`src/rtl/rptr_empty_lvl.sv`:
```
// Read-side pointer and status block for the dual-clock FIFO.
// It keeps a binary and Gray read counter and decodes the synchronised write
// pointer back to binary. From these it derives the read fill level and the
// empty, almost-empty and sticky underflow flags, all registered in rclk.
module rptr_empty_lvl #(
  parameter int ADDRSIZE = 4
) (
  input  logic                rclk,
  input  logic                rrst_n,
  input  logic                rinc,
  input  logic [ADDRSIZE:0]   rq2_wptr,
  input  logic [ADDRSIZE:0]   ae_thresh,
  input  logic                runderflow_clr,
  output logic [ADDRSIZE-1:0] raddr,
  output logic [ADDRSIZE:0]   rptr,
  output logic                rempty,
  output logic                raempty,
  output logic [ADDRSIZE:0]   rlevel,
  output logic                runderflow
);

  function automatic logic [ADDRSIZE:0] bin2gray(input logic [ADDRSIZE:0] b);
    return (b >> 1) ^ b;
  endfunction

  function automatic logic [ADDRSIZE:0] gray2bin(input logic [ADDRSIZE:0] g);
    logic [ADDRSIZE:0] b;
    b[ADDRSIZE] = g[ADDRSIZE];
    for (int i = ADDRSIZE - 1; i >= 0; i--) begin
      b[i] = b[i+1] ^ g[i];
    end
    return b;
  endfunction

  logic [ADDRSIZE:0] rbin;
  logic [ADDRSIZE:0] rbinnext;
  logic [ADDRSIZE:0] rgraynext;
  logic [ADDRSIZE:0] wbin_s;
  logic [ADDRSIZE:0] level_next;
  logic              rd_ok;
  logic              empty_next;
  logic              aempty_next;
  logic              uf_set;

  // Next-state arithmetic: pointer advance, write-pointer decode, level and flags
  always_comb begin
    rd_ok       = rinc & ~rempty;
    uf_set      = rinc & rempty;
    rbinnext    = rbin + {{ADDRSIZE{1'b0}}, rd_ok};
    rgraynext   = bin2gray(rbinnext);
    wbin_s      = gray2bin(rq2_wptr);
    // Modular difference; at most 2**ADDRSIZE for a healthy write side.
    level_next  = wbin_s - rbinnext;
    // Gray equality is the same condition as level_next == 0.
    empty_next  = (rgraynext == rq2_wptr);
    aempty_next = (level_next <= ae_thresh);
  end

  // Read pointer register: binary and Gray copies advance together
  always_ff @(posedge rclk or negedge rrst_n) begin
    if (!rrst_n) begin
      rbin <= '0;
      rptr <= '0;
    end else begin
      rbin <= rbinnext;
      rptr <= rgraynext;
    end
  end

  // Status register: level, empty and almost-empty; empty resets asserted
  always_ff @(posedge rclk or negedge rrst_n) begin
    if (!rrst_n) begin
      rlevel  <= '0;
      rempty  <= 1'b1;
      raempty <= 1'b1;
    end else begin
      rlevel  <= level_next;
      rempty  <= empty_next;
      raempty <= aempty_next;
    end
  end

  // Sticky underflow: a new underflow takes priority over a clear
  always_ff @(posedge rclk or negedge rrst_n) begin
    if (!rrst_n) begin
      runderflow <= 1'b0;
    end else begin
      runderflow <= uf_set | (runderflow & ~runderflow_clr);
    end
  end

  assign raddr = rbin[ADDRSIZE-1:0];

endmodule
```
`config.mk`:
```
export PLATFORM = asap7
export DESIGN_NAME = rptr_empty_lvl
export DESIGN_NICKNAME = d
export VERILOG_FILES = /design/src/rtl/rptr_empty_lvl.sv
export SDC_FILE = /design/constraint.sdc
export NUM_CORES = 1
export LEC_CHECK = 0
export BUFFER_PORTS_ARGS = -buffer_cell BUFx4_ASAP7_75t_R
export CAP_MARGIN = 20
export CORE_MARGIN = 1.2
export CORE_UTILIZATION = 42
export CORNER = BC
export CTS_CLUSTER_SIZE = 14
export DETAILED_ROUTE_END_ITERATION = 7
export GPL_TIMING_DRIVEN = 0
export PLACE_DENSITY_LB_ADDON = 0.25
export SLEW_MARGIN = 25
export SYNTH_ARGS = -nofsm -noshare
export SYNTH_HDL_FRONTEND = slang
export SYNTH_SLANG_ARGS = --single-unit
```
`constraint.sdc`:
```
# times in ps, capacitances in fF
create_clock -name rclk -period 310 [get_ports rclk]
set_input_delay 31 -clock rclk [delete_from_list [all_inputs] [get_ports rclk]]
set_output_delay 31 -clock rclk [all_outputs]
set_load 3 [all_outputs]
```
`asap7_excerpts/config.mk`:
```
# Some lines of asap7/config.mk
# The design's config.mk overrides what is set with ?=.
export DONT_USE_CELLS          = *x1p*_ASAP7* *xp*_ASAP7*
export DONT_USE_CELLS          += SDF* ICG*
export IO_PLACER_H             ?= M4
export IO_PLACER_V             ?= M5
export PLACE_DENSITY ?= 0.60
export MIN_ROUTING_LAYER       ?= M2
export MIN_CLK_ROUTING_LAYER   ?= M4
export MAX_ROUTING_LAYER       ?= M7
```
`asap7_excerpts/tech.lef`:
```
# Some lines of asap7/lef/asap7_tech_1x_201209.lef
LAYER M1
  TYPE ROUTING ;
  DIRECTION VERTICAL ;
  PITCH 0.036 ;
  WIDTH 0.018 ;
END M1
LAYER M2
  TYPE ROUTING ;
  DIRECTION HORIZONTAL ;
  WIDTH 0.018 ;
  PITCH 0.045 0.036 ;
END M2
LAYER M3
  TYPE ROUTING ;
  DIRECTION VERTICAL ;
  PITCH 0.036 ;
  WIDTH 0.018 ;
END M3
LAYER M4
  TYPE ROUTING ;
  DIRECTION HORIZONTAL ;
  PITCH 0.048 ;
  WIDTH 0.024 ;
END M4
LAYER M5
  TYPE ROUTING ;
  DIRECTION VERTICAL ;
  PITCH 0.048 ;
  WIDTH 0.024 ;
END M5
LAYER M6
  TYPE ROUTING ;
  DIRECTION HORIZONTAL ;
  PITCH 0.064 ;
  WIDTH 0.032 ;
END M6
LAYER M7
  TYPE ROUTING ;
  DIRECTION VERTICAL ;
  PITCH 0.064 ;
  WIDTH 0.032 ;
  TYPE ROUTING ;
  DIRECTION VERTICAL ;
END M7
# Some lines of asap7/lef/asap7sc7p5t_28_R_1x_220121a.lef
SITE asap7sc7p5t
  CLASS CORE ;
  SIZE 0.054 BY 0.270 ;
END asap7sc7p5t
```
`asap7_excerpts/setRC.tcl`:
```
# Some lines of asap7/setRC.tcl
# kohm/um and fF/um, for estimates until the routed wires are extracted.
set_layer_rc -layer M2 -resistance 4.62311E-02 -capacitance 1.84542E-01
set_layer_rc -layer M3 -resistance 3.63251E-02 -capacitance 1.53955E-01
set_layer_rc -layer M4 -resistance 2.03083E-02 -capacitance 1.89434E-01
set_layer_rc -layer M5 -resistance 1.93005E-02 -capacitance 1.71593E-01
set_layer_rc -layer M6 -resistance 1.18619E-02 -capacitance 1.76146E-01
set_layer_rc -layer M7 -resistance 1.25311E-02 -capacitance 1.47030E-01
set_wire_rc -signal -resistance 3.23151E-02 -capacitance 1.73323E-01
set_wire_rc -clock -resistance 5.13971E-02 -capacitance 1.44549E-01
```
`asap7_excerpts/cells.lib`:
```
/* An excerpt, not the whole library; the values are those that the flow read. It holds, for a
   selection of cell families, the type with the most instances after synthesis of run 1. Some cells
   of the worst setup path after layout of run 1 are included. Some of that path's arcs have their
   delay table, with only the index points near the path's slews and loads. Of an arc's conditions,
   only those that set its delay on the path are kept. Further tables are examples, with their first
   few index points only. All files have the units and conditions of the first. Everything else is
   left out. */
/* asap7/lib/NLDM/asap7sc7p5t_AO_RVT_FF_nldm_211120.lib.gz */
library (asap7sc7p5t_AO_RVT_FF_nldm_211120) {
  delay_model : table_lookup;
  capacitive_load_unit (1,ff);
  leakage_power_unit : "1pW";
  time_unit : "1ps";
  voltage_unit : "1V";
  nom_temperature : 0;
  nom_voltage : 0.77;
  operating_conditions (PVT_0P77V_0C) {
    process : 1;
    temperature : 0;
    voltage : 0.77;
  }
  lu_table_template (delay_template_7x7_x1) {
    variable_1 : input_net_transition;
    variable_2 : total_output_net_capacitance;
  }
  cell (AO32x1_ASAP7_75t_R) {
    area : 0.11664;
    pin (Y) {
      direction : output;
      function : "(A1 * A2 * A3) + (B1 * B2)";
      timing () {
        related_pin : "A2";
        timing_sense : positive_unate;
        timing_type : combinational;
        when : "(A1 * A3 * B1 * !B2)";
        cell_fall (delay_template_7x7_x1) {
          index_1 ("5, 10, 20");
          index_2 ("0.72, 1.44");
          values ( \
            "20.2424, 22.6815", \
            "21.3967, 23.839", \
            "23.6934, 26.1286" \
          );
        }
      }
    }
    pin (A1) {
      direction : input;
      capacitance : 0.555933;
    }
    pin (A2) {
      direction : input;
      capacitance : 0.469737;
    }
    pin (A3) {
      direction : input;
      capacitance : 0.517448;
    }
    pin (B1) {
      direction : input;
      capacitance : 0.485909;
    }
    pin (B2) {
      direction : input;
      capacitance : 0.443089;
    }
  }
}
/* asap7/lib/NLDM/asap7sc7p5t_INVBUF_RVT_FF_nldm_220122.lib.gz */
library (asap7sc7p5t_INVBUF_RVT_FF_nldm_211120) {
  lu_table_template (delay_template_7x7_x1) {
    variable_1 : input_net_transition;
    variable_2 : total_output_net_capacitance;
  }
  cell (INVx1_ASAP7_75t_R) {
    area : 0.04374;
    leakage_power () {
      value : 32.6162;
    }
    pin (Y) {
      direction : output;
      function : "!A";
    }
    pin (A) {
      direction : input;
      capacitance : 0.683716;
    }
  }
  cell (INVx2_ASAP7_75t_R) {
    area : 0.05832;
    pin (Y) {
      direction : output;
      function : "!A";
      timing () {
        related_pin : "A";
        timing_sense : negative_unate;
        timing_type : combinational;
        cell_fall (delay_template_7x7_x1) {
          index_1 ("10, 20, 40");
          index_2 ("2.88, 5.76");
          values ( \
            "7.70026, 11.1566", \
            "9.84565, 14.151", \
            "12.6278, 18.3764" \
          );
        }
      }
    }
    pin (A) {
      direction : input;
      capacitance : 1.32045;
    }
  }
}
/* asap7/lib/NLDM/asap7sc7p5t_SIMPLE_RVT_FF_nldm_211120.lib.gz */
library (asap7sc7p5t_SIMPLE_RVT_FF_nldm_250407) {
  lu_table_template (delay_template_7x7) {
    variable_1 : input_net_transition;
    variable_2 : total_output_net_capacitance;
  }
  power_lut_template (power_template_7x7) {
    variable_1 : input_transition_time;
    variable_2 : total_output_net_capacitance;
  }
  cell (AND2x2_ASAP7_75t_R) {
    area : 0.08748;
    cell_leakage_power : 91.3895;
    leakage_power () {
      value : 91.3895;
    }
    pin (Y) {
      direction : output;
      function : "(A * B)";
      timing () {
        related_pin : "B";
        timing_sense : positive_unate;
        timing_type : combinational;
        cell_rise (delay_template_7x7) {
          index_1 ("10, 20");
          index_2 ("2.88, 5.76");
          values ( \
            "18.5079, 22.8394", \
            "21.1732, 25.5252" \
          );
        }
      }
    }
    pin (A) {
      direction : input;
      capacitance : 0.565527;
    }
    pin (B) {
      direction : input;
      capacitance : 0.577011;
    }
  }
  cell (FAx1_ASAP7_75t_R) {
    area : 0.20412;
    pin (CON) {
      direction : output;
      function : "(!A * !B) + (!A * !CI) + (!B * !CI)";
      timing () {
        related_pin : "CI";
        timing_sense : negative_unate;
        timing_type : combinational;
        when : "(A * !B)";
        cell_fall (delay_template_7x7) {
          index_1 ("10, 20");
          index_2 ("2.88, 5.76");
          values ( \
            "21.48, 33.2613", \
            "24.4997, 36.3204" \
          );
        }
      }
    }
    pin (SN) {
      direction : output;
      function : "(A * B * !CI) + (A * !B * CI) + (!A * B * CI) + (!A * !B * !CI)";
    }
    pin (A) {
      direction : input;
      capacitance : 2.04328;
    }
    pin (B) {
      direction : input;
      capacitance : 2.24198;
    }
    pin (CI) {
      direction : input;
      capacitance : 1.65129;
    }
  }
  cell (NAND2x1_ASAP7_75t_R) {
    area : 0.08748;
    cell_leakage_power : 73.0228;
    leakage_power () {
      value : 73.0228;
    }
    pin (Y) {
      direction : output;
      function : "(!A) + (!B)";
    }
    pin (A) {
      direction : input;
      capacitance : 1.07898;
    }
    pin (B) {
      direction : input;
      capacitance : 1.08055;
    }
  }
  cell (OR4x1_ASAP7_75t_R) {
    area : 0.10206;
    pin (Y) {
      direction : output;
      function : "(A) + (B) + (C) + (D)";
      timing () {
        related_pin : "D";
        timing_sense : positive_unate;
        timing_type : combinational;
        cell_fall (delay_template_7x7) {
          index_1 ("10, 20");
          index_2 ("0.72, 1.44, 2.88");
          values ( \
            "26.2724, 29.148, 33.85", \
            "27.7786, 30.6621, 35.3639" \
          );
        }
      }
    }
    pin (A) {
      direction : input;
      capacitance : 0.65693;
    }
    pin (B) {
      direction : input;
      capacitance : 0.613645;
    }
    pin (C) {
      direction : input;
      capacitance : 0.612334;
    }
    pin (D) {
      direction : input;
      capacitance : 0.630443;
    }
  }
  cell (XNOR2x2_ASAP7_75t_R) {
    area : 0.16038;
    cell_leakage_power : 154.365;
    leakage_power () {
      value : 154.365;
    }
    pin (Y) {
      direction : output;
      function : "(A * B) + (!A * !B)";
      timing () {
        related_pin : "B";
        timing_sense : non_unate;
        timing_type : combinational;
        cell_rise (delay_template_7x7) {
          index_1 ("10, 20");
          index_2 ("1.44, 2.88, 5.76");
          values ( \
            "21.748, 24.0141, 28.081", \
            "24.3823, 26.647, 30.717" \
          );
        }
      }
      internal_power () {
        related_pin : "B";
        rise_power (power_template_7x7) {
          index_1 ("5, 10");
          index_2 ("1.44, 2.88");
          values ( \
            "1.28126, 1.30148", \
            "1.26902, 1.28803" \
          );
        }
      }
    }
    pin (A) {
      direction : input;
      capacitance : 1.08224;
    }
    pin (B) {
      direction : input;
      capacitance : 1.01434;
    }
  }
}
/* asap7/lib/NLDM/asap7sc7p5t_SEQ_RVT_FF_nldm_220123.lib */
library (asap7sc7p5t_SEQ_RVT_FF_nldm_220123) {
  lu_table_template (delay_template_7x7) {
    variable_1 : input_net_transition;
    variable_2 : total_output_net_capacitance;
  }
  power_lut_template (passive_power_template_7x1) {
    variable_1 : input_transition_time;
  }
  cell (DFFASRHQNx1_ASAP7_75t_R) {
    area : 0.37908;
    leakage_power () {
      value : 190.671;
    }
    pin (QN) {
      direction : output;
      function : "IQN";
      timing () {
        related_pin : "CLK";
        timing_sense : non_unate;
        timing_type : rising_edge;
        cell_rise (delay_template_7x7) {
          index_1 ("20, 40, 80");
          index_2 ("1.44, 2.88");
          values ( \
            "44.7092, 50.5411", \
            "48.6359, 54.4694", \
            "53.786, 59.6159" \
          );
        }
      }
    }
    pin (CLK) {
      direction : input;
      capacitance : 0.503152;
      internal_power () {
        when : "(!D * !RESETN * !SETN * !QN)";
        rise_power (passive_power_template_7x1) {
          index_1 ("5, 10, 20");
          values ( \
            "0.3345, 0.32966, 0.324972" \
          );
        }
      }
    }
    pin (D) {
      direction : input;
      capacitance : 0.623429;
    }
    pin (RESETN) {
      direction : input;
      capacitance : 0.802909;
    }
    pin (SETN) {
      direction : input;
      capacitance : 1.16446;
    }
    ff (IQN,IQNN) {
      clear : "!SETN";
      clocked_on : "CLK";
      next_state : "!D";
      preset : "!RESETN";
    }
  }
}
```
Word-level counts from Yosys, hierarchy flattened
Cells that the tools add are included.
{"block": "op_classes", "n_eq_ne": 1, "add_sub_neg": 2, "n_lt_le_gt_ge": 1, "bitwise_logic": 11}
{"cell": "adder 5 x 1 -> 5 bit", "n": 1}
{"cell": "== test 5 bit", "n": 1}
{"cell": "less-or-equal comparator 5 bit", "n": 1}
{"cell": "subtractor 5 bit", "n": 1}
{"cell": "XOR 4 x 5 -> 5 bit", "n": 1}
{"cell": "XOR 1 bit", "n": 4}
{"cell": "bitwise AND 1 bit", "n": 3}
{"cell": "NOT 1 bit", "n": 2}
{"cell": "OR 1 bit", "n": 1}
{"block": "totals", "word_cells": 21, "ff_bits": 18, "in_bits": 14, "output_inout_bits": 17}

Depth between registers and ports, before layout
Gate-level depths: netlist of run 1.
{"block": "logic_depth", "ltp_word": 6, "mapped_depth": 13, "mapped_depth_nobuf": 12}

Worst setup path before layout of run 1
No wires, ideal clock.
{"block": "synth_path", "path_type": "input -> register", "startpoint": "in rq2_wptr[2]", "endpoint": "reg raempty", "setup_slack_ps": 2.5, "t_arrival_ps": 292.8, "path_stages": 12, "cell_sequence": "BUFx3 > INVx1 > XNOR2x2 > XNOR2x2 > NAND2x1 > FAx1 > NOR2x1 > AND4x1 > OR5x1 > NAND2x1 > AO32x1 > MAJx2"}
{"block": "synth_between", "elab_chain_cells": 5}
{"item": "from (decl)", "line": "11", "text": "input logic [ADDRSIZE:0] rq2_wptr,"}
{"item": "XOR 1 bit (*)", "line": "30", "text": "b[i] = b[i+1] ^ g[i];"}
{"item": "XOR 1 bit (2 in series)", "line": "30"}
{"item": "subtractor 5 bit (*)", "line": "53", "text": "level_next = wbin_s - rbinnext;"}
{"item": "less-or-equal comparator 5 bit (*)", "line": "56", "text": "aempty_next = (level_next <= ae_thresh);"}
{"item": "named net aempty_next", "line": "42", "text": "logic aempty_next;"}
{"item": "to (signal assigned)", "line": "79", "text": "raempty <= aempty_next;"}
{"item": "to (decl)", "line": "17", "text": "output logic raempty,"}
Mark *: on every way through the listed nets, which the timed path passes. The rest lies on a longest branch.

Worst setup path in the final report of run 1
{"block": "layout_path", "startpoint": "reg rempty", "endpoint": "reg raempty"}
{"block": "layout_between", "elab_chain_cells": 5}
{"item": "from (decl)", "line": "16", "text": "output logic rempty,"}
{"item": "from (signal assigned)", "line": "78", "text": "rempty <= empty_next;"}
{"item": "NOT 1 bit", "line": "47", "text": "rd_ok = rinc & ~rempty;"}
{"item": "bitwise AND 1 bit", "line": "47"}
{"item": "adder 5 x 1 -> 5 bit", "line": "49", "text": "rbinnext = rbin + {{ADDRSIZE{1'b0}}, rd_ok};"}
{"item": "named net rbinnext[0]", "line": "36", "text": "logic [ADDRSIZE:0] rbinnext;"}
{"item": "subtractor 5 bit", "line": "53"}
{"item": "less-or-equal comparator 5 bit", "line": "56"}
{"item": "named net aempty_next", "line": "42"}
The timed path passes the listed nets, and every way through them passes these cells.

Use of the excerpt's cells after synthesis of run 1
{"cell_type": "INVx1", "n": 27, "area_um2": 1.181}
{"cell_type": "XNOR2x2", "n": 21, "area_um2": 3.368}
{"cell_type": "DFFASRHQNx1", "n": 17, "area_um2": 6.444}
{"cell_type": "AND2x2", "n": 5, "area_um2": 0.437}
{"cell_type": "NAND2x1", "n": 5, "area_um2": 0.437}
{"cell_type": "FAx1", "n": 2, "area_um2": 0.408}
{"cell_type": "AO32x1", "n": 1, "area_um2": 0.117}
{"cell_type": "OR4x1", "n": 1, "area_um2": 0.102}
{"cell_type": "INVx2", "n": 1, "area_um2": 0.058}
{"cell_type": "types not in the excerpt (19)", "n": 31, "area_um2": 3.470}
{"cell_type": "all cells", "n": 111, "area_um2": 16.023}

Slew, load and delay along the final worst setup path of run 1
Loads are pin plus wire capacitance. Wire resistance can move a delay away from a plain table lookup.
{"block": "layout_launch", "path_type": "register -> register", "launch_clock_arrival_ps": 32.1}
{"cell_type": "DFFASRHQNx1", "pins": "CLK->QN", "edges": "rise->rise", "input_wire_delay_ps": 0.0, "input_transition_ps": 20.2, "fanout": 2, "load_fF": 1.67, "arc_delay_ps": 45.6}
{"cell_type": "AND2x2", "pins": "B->Y", "edges": "rise->rise", "input_wire_delay_ps": 0.2, "input_transition_ps": 20.0, "fanout": 3, "load_fF": 3.14, "arc_delay_ps": 21.4}
{"cell_type": "XNOR2x2", "pins": "B->Y", "edges": "rise->rise", "input_wire_delay_ps": 0.5, "input_transition_ps": 14.0, "fanout": 3, "load_fF": 3.31, "arc_delay_ps": 25.4}
{"cell_type": "INVx2", "pins": "A->Y", "edges": "rise->fall", "input_wire_delay_ps": 0.5, "input_transition_ps": 14.9, "fanout": 5, "load_fF": 4.63, "arc_delay_ps": 10.8}
{"cell_type": "NAND2x1", "pins": "A->Y", "edges": "fall->rise", "input_wire_delay_ps": 0.5, "input_transition_ps": 15.6, "fanout": 1, "load_fF": 1.68, "arc_delay_ps": 13.9}
{"cell_type": "FAx1", "pins": "CI->CON", "edges": "rise->fall", "input_wire_delay_ps": 0.1, "input_transition_ps": 16.5, "fanout": 2, "load_fF": 3.13, "arc_delay_ps": 24.3}
{"cell_type": "FAx1", "pins": "B->CON", "edges": "fall->rise", "input_wire_delay_ps": 0.3, "input_transition_ps": 38.6, "fanout": 1, "load_fF": 1.16, "arc_delay_ps": 26.9}
{"cell_type": "XNOR2x2", "pins": "A->Y", "edges": "rise->fall", "input_wire_delay_ps": 0.1, "input_transition_ps": 33.7, "fanout": 3, "load_fF": 2.51, "arc_delay_ps": 32.2}
{"cell_type": "OR4x1", "pins": "D->Y", "edges": "fall->fall", "input_wire_delay_ps": 0.2, "input_transition_ps": 11.8, "fanout": 1, "load_fF": 0.57, "arc_delay_ps": 25.9}
{"cell_type": "OA211x2", "pins": "C->Y", "edges": "fall->fall", "input_wire_delay_ps": 0.0, "input_transition_ps": 8.9, "fanout": 1, "load_fF": 0.60, "arc_delay_ps": 26.6}
{"cell_type": "AO32x1", "pins": "A2->Y", "edges": "fall->fall", "input_wire_delay_ps": 0.1, "input_transition_ps": 9.0, "fanout": 1, "load_fF": 1.29, "arc_delay_ps": 23.0}
{"cell_type": "MAJx2", "pins": "C->Y", "edges": "fall->fall", "input_wire_delay_ps": 0.2, "input_transition_ps": 11.5, "fanout": 1, "load_fF": 0.66, "arc_delay_ps": 19.8}
{"block": "layout_path_end", "t_arrival_ps": 330.8, "t_required_ps": 340.2, "setup_slack_ps": 9.4}

==> results of run 1 <==
## path summary, 6_finish.rpt
kind                       slack [ps]    endpoint  startpoint
min in group rclk                  15  runderflow        rinc
max                                 9     raempty      rempty
min                                11  runderflow      rrst_n
max in group asynchronous         274     raempty      rrst_n
max reg2reg                         9     raempty      rempty
min reg2reg                        48  runderflow  runderflow
## power breakdown
group | leakage, nW | switching, mW | internal, mW
clock network | 0.174 | 0.0254 | 0.0172
registers | 1.99 | 0.0212 | 0.151
logic | 9.92 | 0.245 | 0.299
total | 12.1 | 0.291 | 0.467
## stage by stage
stage / total power [mW] / TNS [ps]
finish: 0.758 / 0
global route: 0.790 / -0.847
CTS: 0.759 / 0
detailed placement: 0.696 / -30.9
global placement: 0.690 / -26.5
floorplan: 0.585 / 0
## state kept, by name, indices dropped and copies added, names as in the netlist
| signal | count |
|---|---|
| rlevel | 5 |
| raempty | 1 |
| rempty | 1 |
| rptr | 4 |
| runderflow | 1 |
| rbin | 5 |
## worst max-delay path: cells and delay by family (launching register included)
family,cells,cell delay [ps]
simple gates,3,61
compound gates,2,50
xor+xnor,2,58
buf+inv,1,11
fa+ha+maj,3,71
flops,1,46
## cells by family (layout without fill, tap and decap cells)
logic type,after synthesis,after routing,share of synthesized area
flip-flops,17,17,0.402
XOR/XNOR,24,24,0.241
AND/OR/NAND/NOR,25,25,0.152
other,1,17,0.00273
buffers and inverters,29,66,0.0828
adder cells (fa/ha/maj),3,3,0.0337
AO/OA/AOI/OAI,12,12,0.0855
## cells in the mapped netlist
| master | n | area share |
|---|---|---|
| AO221x1_ASAP7_75t_R | 1 | 0.0091 |
| BUFx3_ASAP7_75t_R | 1 | 0.0055 |
| AO21x1_ASAP7_75t_R | 2 | 0.011 |
| OAI21x1_ASAP7_75t_R | 3 | 0.022 |
| INVx1_ASAP7_75t_R | 27 | 0.074 |
| OR4x1_ASAP7_75t_R | 1 | 0.0064 |
| NOR2x1_ASAP7_75t_R | 3 | 0.016 |
| DFFASRHQNx1_ASAP7_75t_R | 17 | 0.40 |
| TIEHIx1_ASAP7_75t_R | 1 | 0.0027 |
| MAJx2_ASAP7_75t_R | 1 | 0.0082 |
| INVx2_ASAP7_75t_R | 1 | 0.0036 |
| NAND2x1_ASAP7_75t_R | 5 | 0.027 |
| OR2x2_ASAP7_75t_R | 1 | 0.0055 |
| OA211x2_ASAP7_75t_R | 1 | 0.0073 |
| NAND3x1_ASAP7_75t_R | 1 | 0.010 |
| OA21x2_ASAP7_75t_R | 2 | 0.013 |
| OR5x1_ASAP7_75t_R | 1 | 0.0073 |
| AO32x1_ASAP7_75t_R | 1 | 0.0073 |
| XNOR2x1_ASAP7_75t_R | 1 | 0.011 |
| XOR2x2_ASAP7_75t_R | 2 | 0.020 |
| FAx1_ASAP7_75t_R | 2 | 0.025 |
| XNOR2x2_ASAP7_75t_R | 21 | 0.21 |
| AO22x1_ASAP7_75t_R | 2 | 0.016 |
| AND5x1_ASAP7_75t_R | 2 | 0.015 |
| AND2x2_ASAP7_75t_R | 5 | 0.027 |
| OR3x1_ASAP7_75t_R | 1 | 0.0055 |
| AND4x1_ASAP7_75t_R | 4 | 0.025 |
| OR3x2_ASAP7_75t_R | 1 | 0.0064 |
## layout make-up
type | count | area, µm²
Buffer | 1 | 0.0875
Clock buffer | 4 | 0.292
Fill cell | 199 | 14.6
Inverter | 28 | 1.25
Multi-Input combinational cell | 64 | 8.21
Sequential cell | 17 | 6.44
Tap cell | 44 | 1.28
Tie cell | 17 | 0.744
Timing Repair Buffer | 33 | 3.30
## layout by cell type, fill, tap and decap left out
master,netlist,layout
OA21x2_ASAP7_75t_R,2,2
OAI21x1_ASAP7_75t_R,3,3
OR5x1_ASAP7_75t_R,1,1
AO22x1_ASAP7_75t_R,2,2
AO21x1_ASAP7_75t_R,2,2
OA211x2_ASAP7_75t_R,1,1
OR4x1_ASAP7_75t_R,1,1
AND4x1_ASAP7_75t_R,4,4
INVx1_ASAP7_75t_R,27,26
INVx2_ASAP7_75t_R,1,2
TIEHIx1_ASAP7_75t_R,1,17
FAx1_ASAP7_75t_R,2,2
NAND2x1_ASAP7_75t_R,5,5
BUFx2_ASAP7_75t_R,0,5
NAND3x1_ASAP7_75t_R,1,1
OR3x1_ASAP7_75t_R,1,1
OR2x2_ASAP7_75t_R,1,1
AO32x1_ASAP7_75t_R,1,1
OR3x2_ASAP7_75t_R,1,1
XNOR2x1_ASAP7_75t_R,1,1
NOR2x1_ASAP7_75t_R,3,3
XOR2x2_ASAP7_75t_R,2,2
AND2x2_ASAP7_75t_R,5,5
DFFASRHQNx1_ASAP7_75t_R,17,17
BUFx3_ASAP7_75t_R,1,4
AND5x1_ASAP7_75t_R,2,2
XNOR2x2_ASAP7_75t_R,21,21
BUFx4_ASAP7_75t_R,0,29
AO221x1_ASAP7_75t_R,1,1
MAJx2_ASAP7_75t_R,1,1
## per-layer routing
metal | GRT usage | up-vias
M6 | 0 | 0
M1 | - | 428
M4 | 0.0136 | 22
M3 | 0.104 | 62
M2 | 0.0979 | 608
M5 | 0.0318 | 0
M7 | 0 | -
## what timing repair did
item	4_1_cts	5_1_grt
pin swaps	1	1
setup buffers	2	1
setup endpoints to repair	1	1
endpoints found under the hold margin	0	3
cloned	0	0
hold buffers	0	1
resized for setup	0	1
==> run summary, run 1 <==
The number of warning messages in the yosys log came out at 1. 0 antenna diodes ended up in the layout. The fmax is around 3300 MHz. 31 I/O pins were placed. The portion of the clock cycle consumed by the worst path in the final layout came out at 0.970. The number of hold violations in the final report is 0.

The initial cell density of the core is 0.442. The number of standard cells in the layout, taps in and fillers out is around 210. Dividing the detail-routed via count by the number of cells gives roughly 5.4. The detailed-routing iteration count for the pre-antenna-repair pass is 2. The maximum fanout along the worst path is 5. The measured slew at the worst slew-check pin is roughly 50 ps.

After detailed routing, the average wire length per cell comes to 1.36 µm. The count of distinct cell types in the synthesized netlist is 28. The setup violation total in the final timing report came out at 0. In this run the clock root is driven by a BUFx2_ASAP7_75t_R.

Entering global routing, the biggest net connects 18 pins. The clock transition at the register clock pins on the worst setup and hold paths after CTS came out at about 20 ps. The count of standard-cell rows came out at 22. The placed wire-length estimate after detailed placement came out at ~240 µm.

The post-placement worst setup slack is -30.9 ps. Summing over every cut layer, the via total after detailed routing is around 1,100. The routability-driven placement congestion ratio came out at roughly 0.47.

The placeable core region is between 30 and 40 µm². The height of the chip came out at 8.58 µm. By startpoint and endpoint, the worst setup path is classified as register to register. At the worst endpoint, the arrival time is approximately 330 ps. The synthesized instance count is about 110. The max-capacitance violation count is 0.

The slowest stage of the critical path belongs to the cell DFFASRHQNx1_ASAP7_75t_R. The via count of the first global-routing pass is roughly 1,200. At the worst endpoint, the required time is about 340 ps. TritonCTS built the clock tree. Buffers inserted during clock tree synthesis total 3.

Wire segments on M3 add up to around 150 µm in the final route. The worst hold slack after final layout is roughly 11 ps. Signal routing reaches up to M5. The detailed router finished its first iteration with 22 violations. The clock period minus worst slack came out at 301 ps.

The width of the die came out at 8.58 µm. In this design, the stage delay of the slowest critical-path cell is roughly 46 ps. The floorplan die area is ~74 µm². The maximum VDD drop is between 8 and 9 mV. STA classifies the critical path startpoint as a register.

The count of pins over their slew limit is 0. The share of layout cells above drive strength 1 came out at 0.451. The total routing resource utilization after global routing came out at 0.0508. The sum of M4 wire segment lengths after detailed routing came out at roughly 22 µm. From synthesis to final layout, the design area changed by 34.9%. The detailed router put a total of 94 µm of wire on M2. The clock sink count came out at 17.

The total detailed-routing wirelength is between 200 and 300 µm. Measured on the finished design, the core utilization comes to 0.596. The detail route stage leaves a number of antenna-violating nets equal to 0. CTS built an H-tree with a depth of 1. The final global-route overflow total is 0.

Headroom to the max-slew limit came out at 0.843. The sort of element at the end of the critical path is a register. The post-synthesis average cell area came out at between 0.1 and 0.15 µm². The post-detailed-placement cell area is 21.0 µm².

The tightest min-delay check is of the primary input to async pin type. The flow ran to the end, and the final reports show no timing, DRC or antenna violations. Walking the worst path, the cells encountered are AND2x2 > XNOR2x2 > INVx2 > NAND2x1 > FAx1 > FAx1 > XNOR2x2 > OR4x1 > OA211x2 > AO32x1 > MAJx2.

Between clock sinks in the finished design, the worst skew comes to approximately 2.5 ps. The register area share after synthesis came out at 0.402. For this run, design rule violations remaining after detail routing come to 0. The total power divided by cell area came out at between 30,000 and 40,000 mW/mm². The number of buffers on the longest clock path came out at 2.

The layout net count came out at approximately 180. The clock latency on the worst-skew pair came out at about 33 ps. The first-pass GRT wire length came out at between 400 and 500 µm.

The final worst-path setup slack is 9.44 ps. In this run the cell area of the synthesized design comes to approximately 16 µm². The static leakage is ~12 nW.

The count of cells along the worst register-to-register path came out at 11. The register bit count reported by yosys is 17. Buffers placed on the I/O ports in this run total 29.

With fillers left out, the area of the finished cells amounts to around 22 µm². The number of placed instances with taps included came out at 200.
No activity file was read; power rests on OpenSTA's default activity.
==> run 2: changes to the inputs <==
--- a/config.mk
+++ b/config.mk
@@ -14,6 +14,7 @@
 export DETAILED_ROUTE_END_ITERATION = 7
 export GPL_TIMING_DRIVEN = 0
 export PLACE_DENSITY_LB_ADDON = 0.25
+export RECOVER_POWER = 100
 export SLEW_MARGIN = 25
 export SYNTH_ARGS = -nofsm -noshare
 export SYNTH_HDL_FRONTEND = slang
==> run summary, run 2 (synthesis results as in run 1) <==
The run finished with clean final reports. The clock latency on the worst-skew pair came to 33 ps (about the same). In the layout the commonest cells are BUFx4_ASAP7_75t_R (28), INVx1_ASAP7_75t_R (26), XNOR2x2_ASAP7_75t_R (21), DFFASRHQNx1_ASAP7_75t_R (17), TIEHIx1_ASAP7_75t_R (17). The layout net count came out at 181 (unchanged). The number of hold violations in the final report came out at 0 (unchanged). The deepest level of the CTS H-tree was 1 (unchanged).

The placed wire-length estimate after detailed placement is 239 µm (unchanged). Leaving out fill and tap cells, the most frequent cell in the layout is BUFx4_ASAP7_75t_R. The via count of the first global-routing pass came out at 1,150 (unchanged).

The share of layout cells above drive strength 1 came out at 0.451 (unchanged). The setup violation total in the final timing report came out at 0 (unchanged). The area growth from synthesis to layout is 34.7%. The number of clock buffers inserted by TritonCTS is 3 (unchanged). The via count is 1,120 (unchanged). The utilization after layout is 0.595 (-0.000804). The number of port buffers is 29 (unchanged). The wire length per cell after detailed routing is 1.36 µm (unchanged). The initial cell density of the core came out at 0.442 (unchanged). The critical setup path kind is register to register. The post-placement worst setup slack is -30.9 ps (unchanged).

The width of the die is 8.58 µm (unchanged). The number of antenna-violating nets in the routed design came out at 0 (unchanged). The fill cell total of the finished layout came to 200 (+0.50%).

The final global-route overflow total is 0 (unchanged). The DRC violation count after routing came to 0 (unchanged). The number of standard cells in the layout, taps in and fillers out came out at 208 (unchanged). The detailed-routing iteration count for the pre-antenna-repair pass was 2 (unchanged). The max-capacitance violation count came out at 0 (unchanged). The number of placed instances with taps included came to 200 (unchanged). The final worst-path setup slack is 9.44 ps (unchanged). The path class of the lowest-slack min-delay path is primary input to async pin. STA classifies the critical path endpoint as a register.

The maximum fanout along the worst path is 5 (unchanged). The clock sink count came out at 17 (unchanged). The maximum number of pins on one net before global-route repair is 18 (unchanged).

The number of buffers on the longest clock path came to 2 (unchanged). The maximum VDD drop came out at 8.04 mV (about the same). The overall power after layout is 0.758 mW (about the same). The I/O pin count was 31 (unchanged). The headroom to the max-slew limit came out at 0.815 (-0.0280). The portion of the clock cycle consumed by the worst path in the final layout came out at 0.970 (unchanged).

The largest registers in the layout are rbin: 5 flops, rlevel: 5 flops, rptr: 4 flops. The M3 layer wire length in the routed design is 145 µm (unchanged). The count of pins over their slew limit came out at 0 (unchanged). The clock transition at the register clock pins on the worst setup and hold paths after CTS is 20 ps (about the same). The TritonCTS clock tree is built. The placeable core region is 36.2 µm² (unchanged). The count of standard-cell rows is 22 (unchanged).

The number of antenna cells inserted came out at 0 (unchanged). The worst hold slack after final layout came out at 13.7 ps (+2.82 ps). The height of the chip was 8.58 µm (unchanged). The static leakage came out at 12.1 nW (-0.27%). The via count normalized by instance count came out at 5.38 (unchanged). The total detailed-routing wirelength is 282 µm (unchanged). STA classifies the critical path startpoint as a register. The total power divided by cell area came out at 35,100 mW/mm² (+0.11%). The number of design-rule violations left by the first detailed-router iteration is 22 (unchanged).

The floorplan die area came out at 73.5 µm² (unchanged). Clock tree synthesis selected as its root buffer the cell BUFx2_ASAP7_75t_R. The routability-driven placement congestion ratio came out at 0.472 (unchanged). The measured slew at the worst slew-check pin came out at 59.1 ps (+8.95 ps). The total routing resource utilization after global routing was 0.0508 (unchanged). The worst path arrival time came out at 331 ps (about the same). The critical path required time was 340 ps (about the same).

The post-route M2 wirelength is 94 µm (unchanged). The fmax was 3330 MHz (unchanged). The sum of M4 wire segment lengths after detailed routing is 22 µm (unchanged). The clock period minus worst slack is 301 ps (unchanged). The first-pass GRT wire length came to 486 µm (unchanged).

The worst clock skew is 2.49 ps (unchanged).
run 2: what timing repair did:
action | 4_1_cts | 5_1_grt
endpoints found under the setup margin | 1 | 1
hold endpoints to repair | 0 | 3
gates resized for setup | 0 | 1
setup buffers | 2 | 1
hold buffers | 0 | 1
pin swaps | 1 | 1
run 2: power breakdown:
group	switching (mW)	total (mW)	leakage [nW]	internal [mW]
combinational	0.245	0.544	9.89	0.299
clock	0.0254	0.0427	0.174	0.0172
sequential	0.0212	0.172	1.99	0.151
run 2: area by class of cell:
class / instances / area (µm²) / share of cell area
flip-flops and latches: 17 / 6.44 / 0.299
well taps: 44 / 1.28 / 0.0595
tie cells: 17 / 0.744 / 0.0345
clock buffers: 4 / 0.292 / 0.0135
plain buffers: 1 / 0.0875 / 0.00405
multi-input cells: 64 / 8.21 / 0.380
repair buffers: 33 / 3.27 / 0.151
inverters: 28 / 1.25 / 0.0581
run 2: layer usage:
layer,share of wire,GRT usage
M2,0.33,0.0979
M3,0.51,0.104
M4,0.078,0.0136
M5,0.071,0.0318
M6,0,0
M7,0,0
run 2: critical path, cell delays in order, from the launching register on:
cell,delay (ps)
DFFASRHQNx1_ASAP7_75t_R,46
AND2x2_ASAP7_75t_R,21
XNOR2x2_ASAP7_75t_R,25
INVx2_ASAP7_75t_R,11
NAND2x1_ASAP7_75t_R,14
FAx1_ASAP7_75t_R,24
FAx1_ASAP7_75t_R,27
XNOR2x2_ASAP7_75t_R,32
OR4x1_ASAP7_75t_R,26
OA211x2_ASAP7_75t_R,27
AO32x1_ASAP7_75t_R,23
MAJx2_ASAP7_75t_R,20
run 2: path summary, 6_finish.rpt:
path	slack [ps]	endpoint	from	cells after the start
setup / recovery	9	raempty	rempty	11
hold / removal	14	runderflow	rrst_n	2
setup reg to reg	9	raempty	rempty	11
hold reg to reg	48	runderflow	runderflow	2
max in group asynchronous	264	raempty	rrst_n	2
min in group rclk	15	runderflow	rinc	2
run 2: metrics by stage:
stage          instance area, µm²  TNS [ps]
6_report                     21.6         0
5_1_grt                      21.6    -0.847
4_1_cts                      21.4         0
3_5_place_dp                 21.0     -30.9
3_3_place_gp                 21.0     -26.5
2_1_floorplan                16.7         0
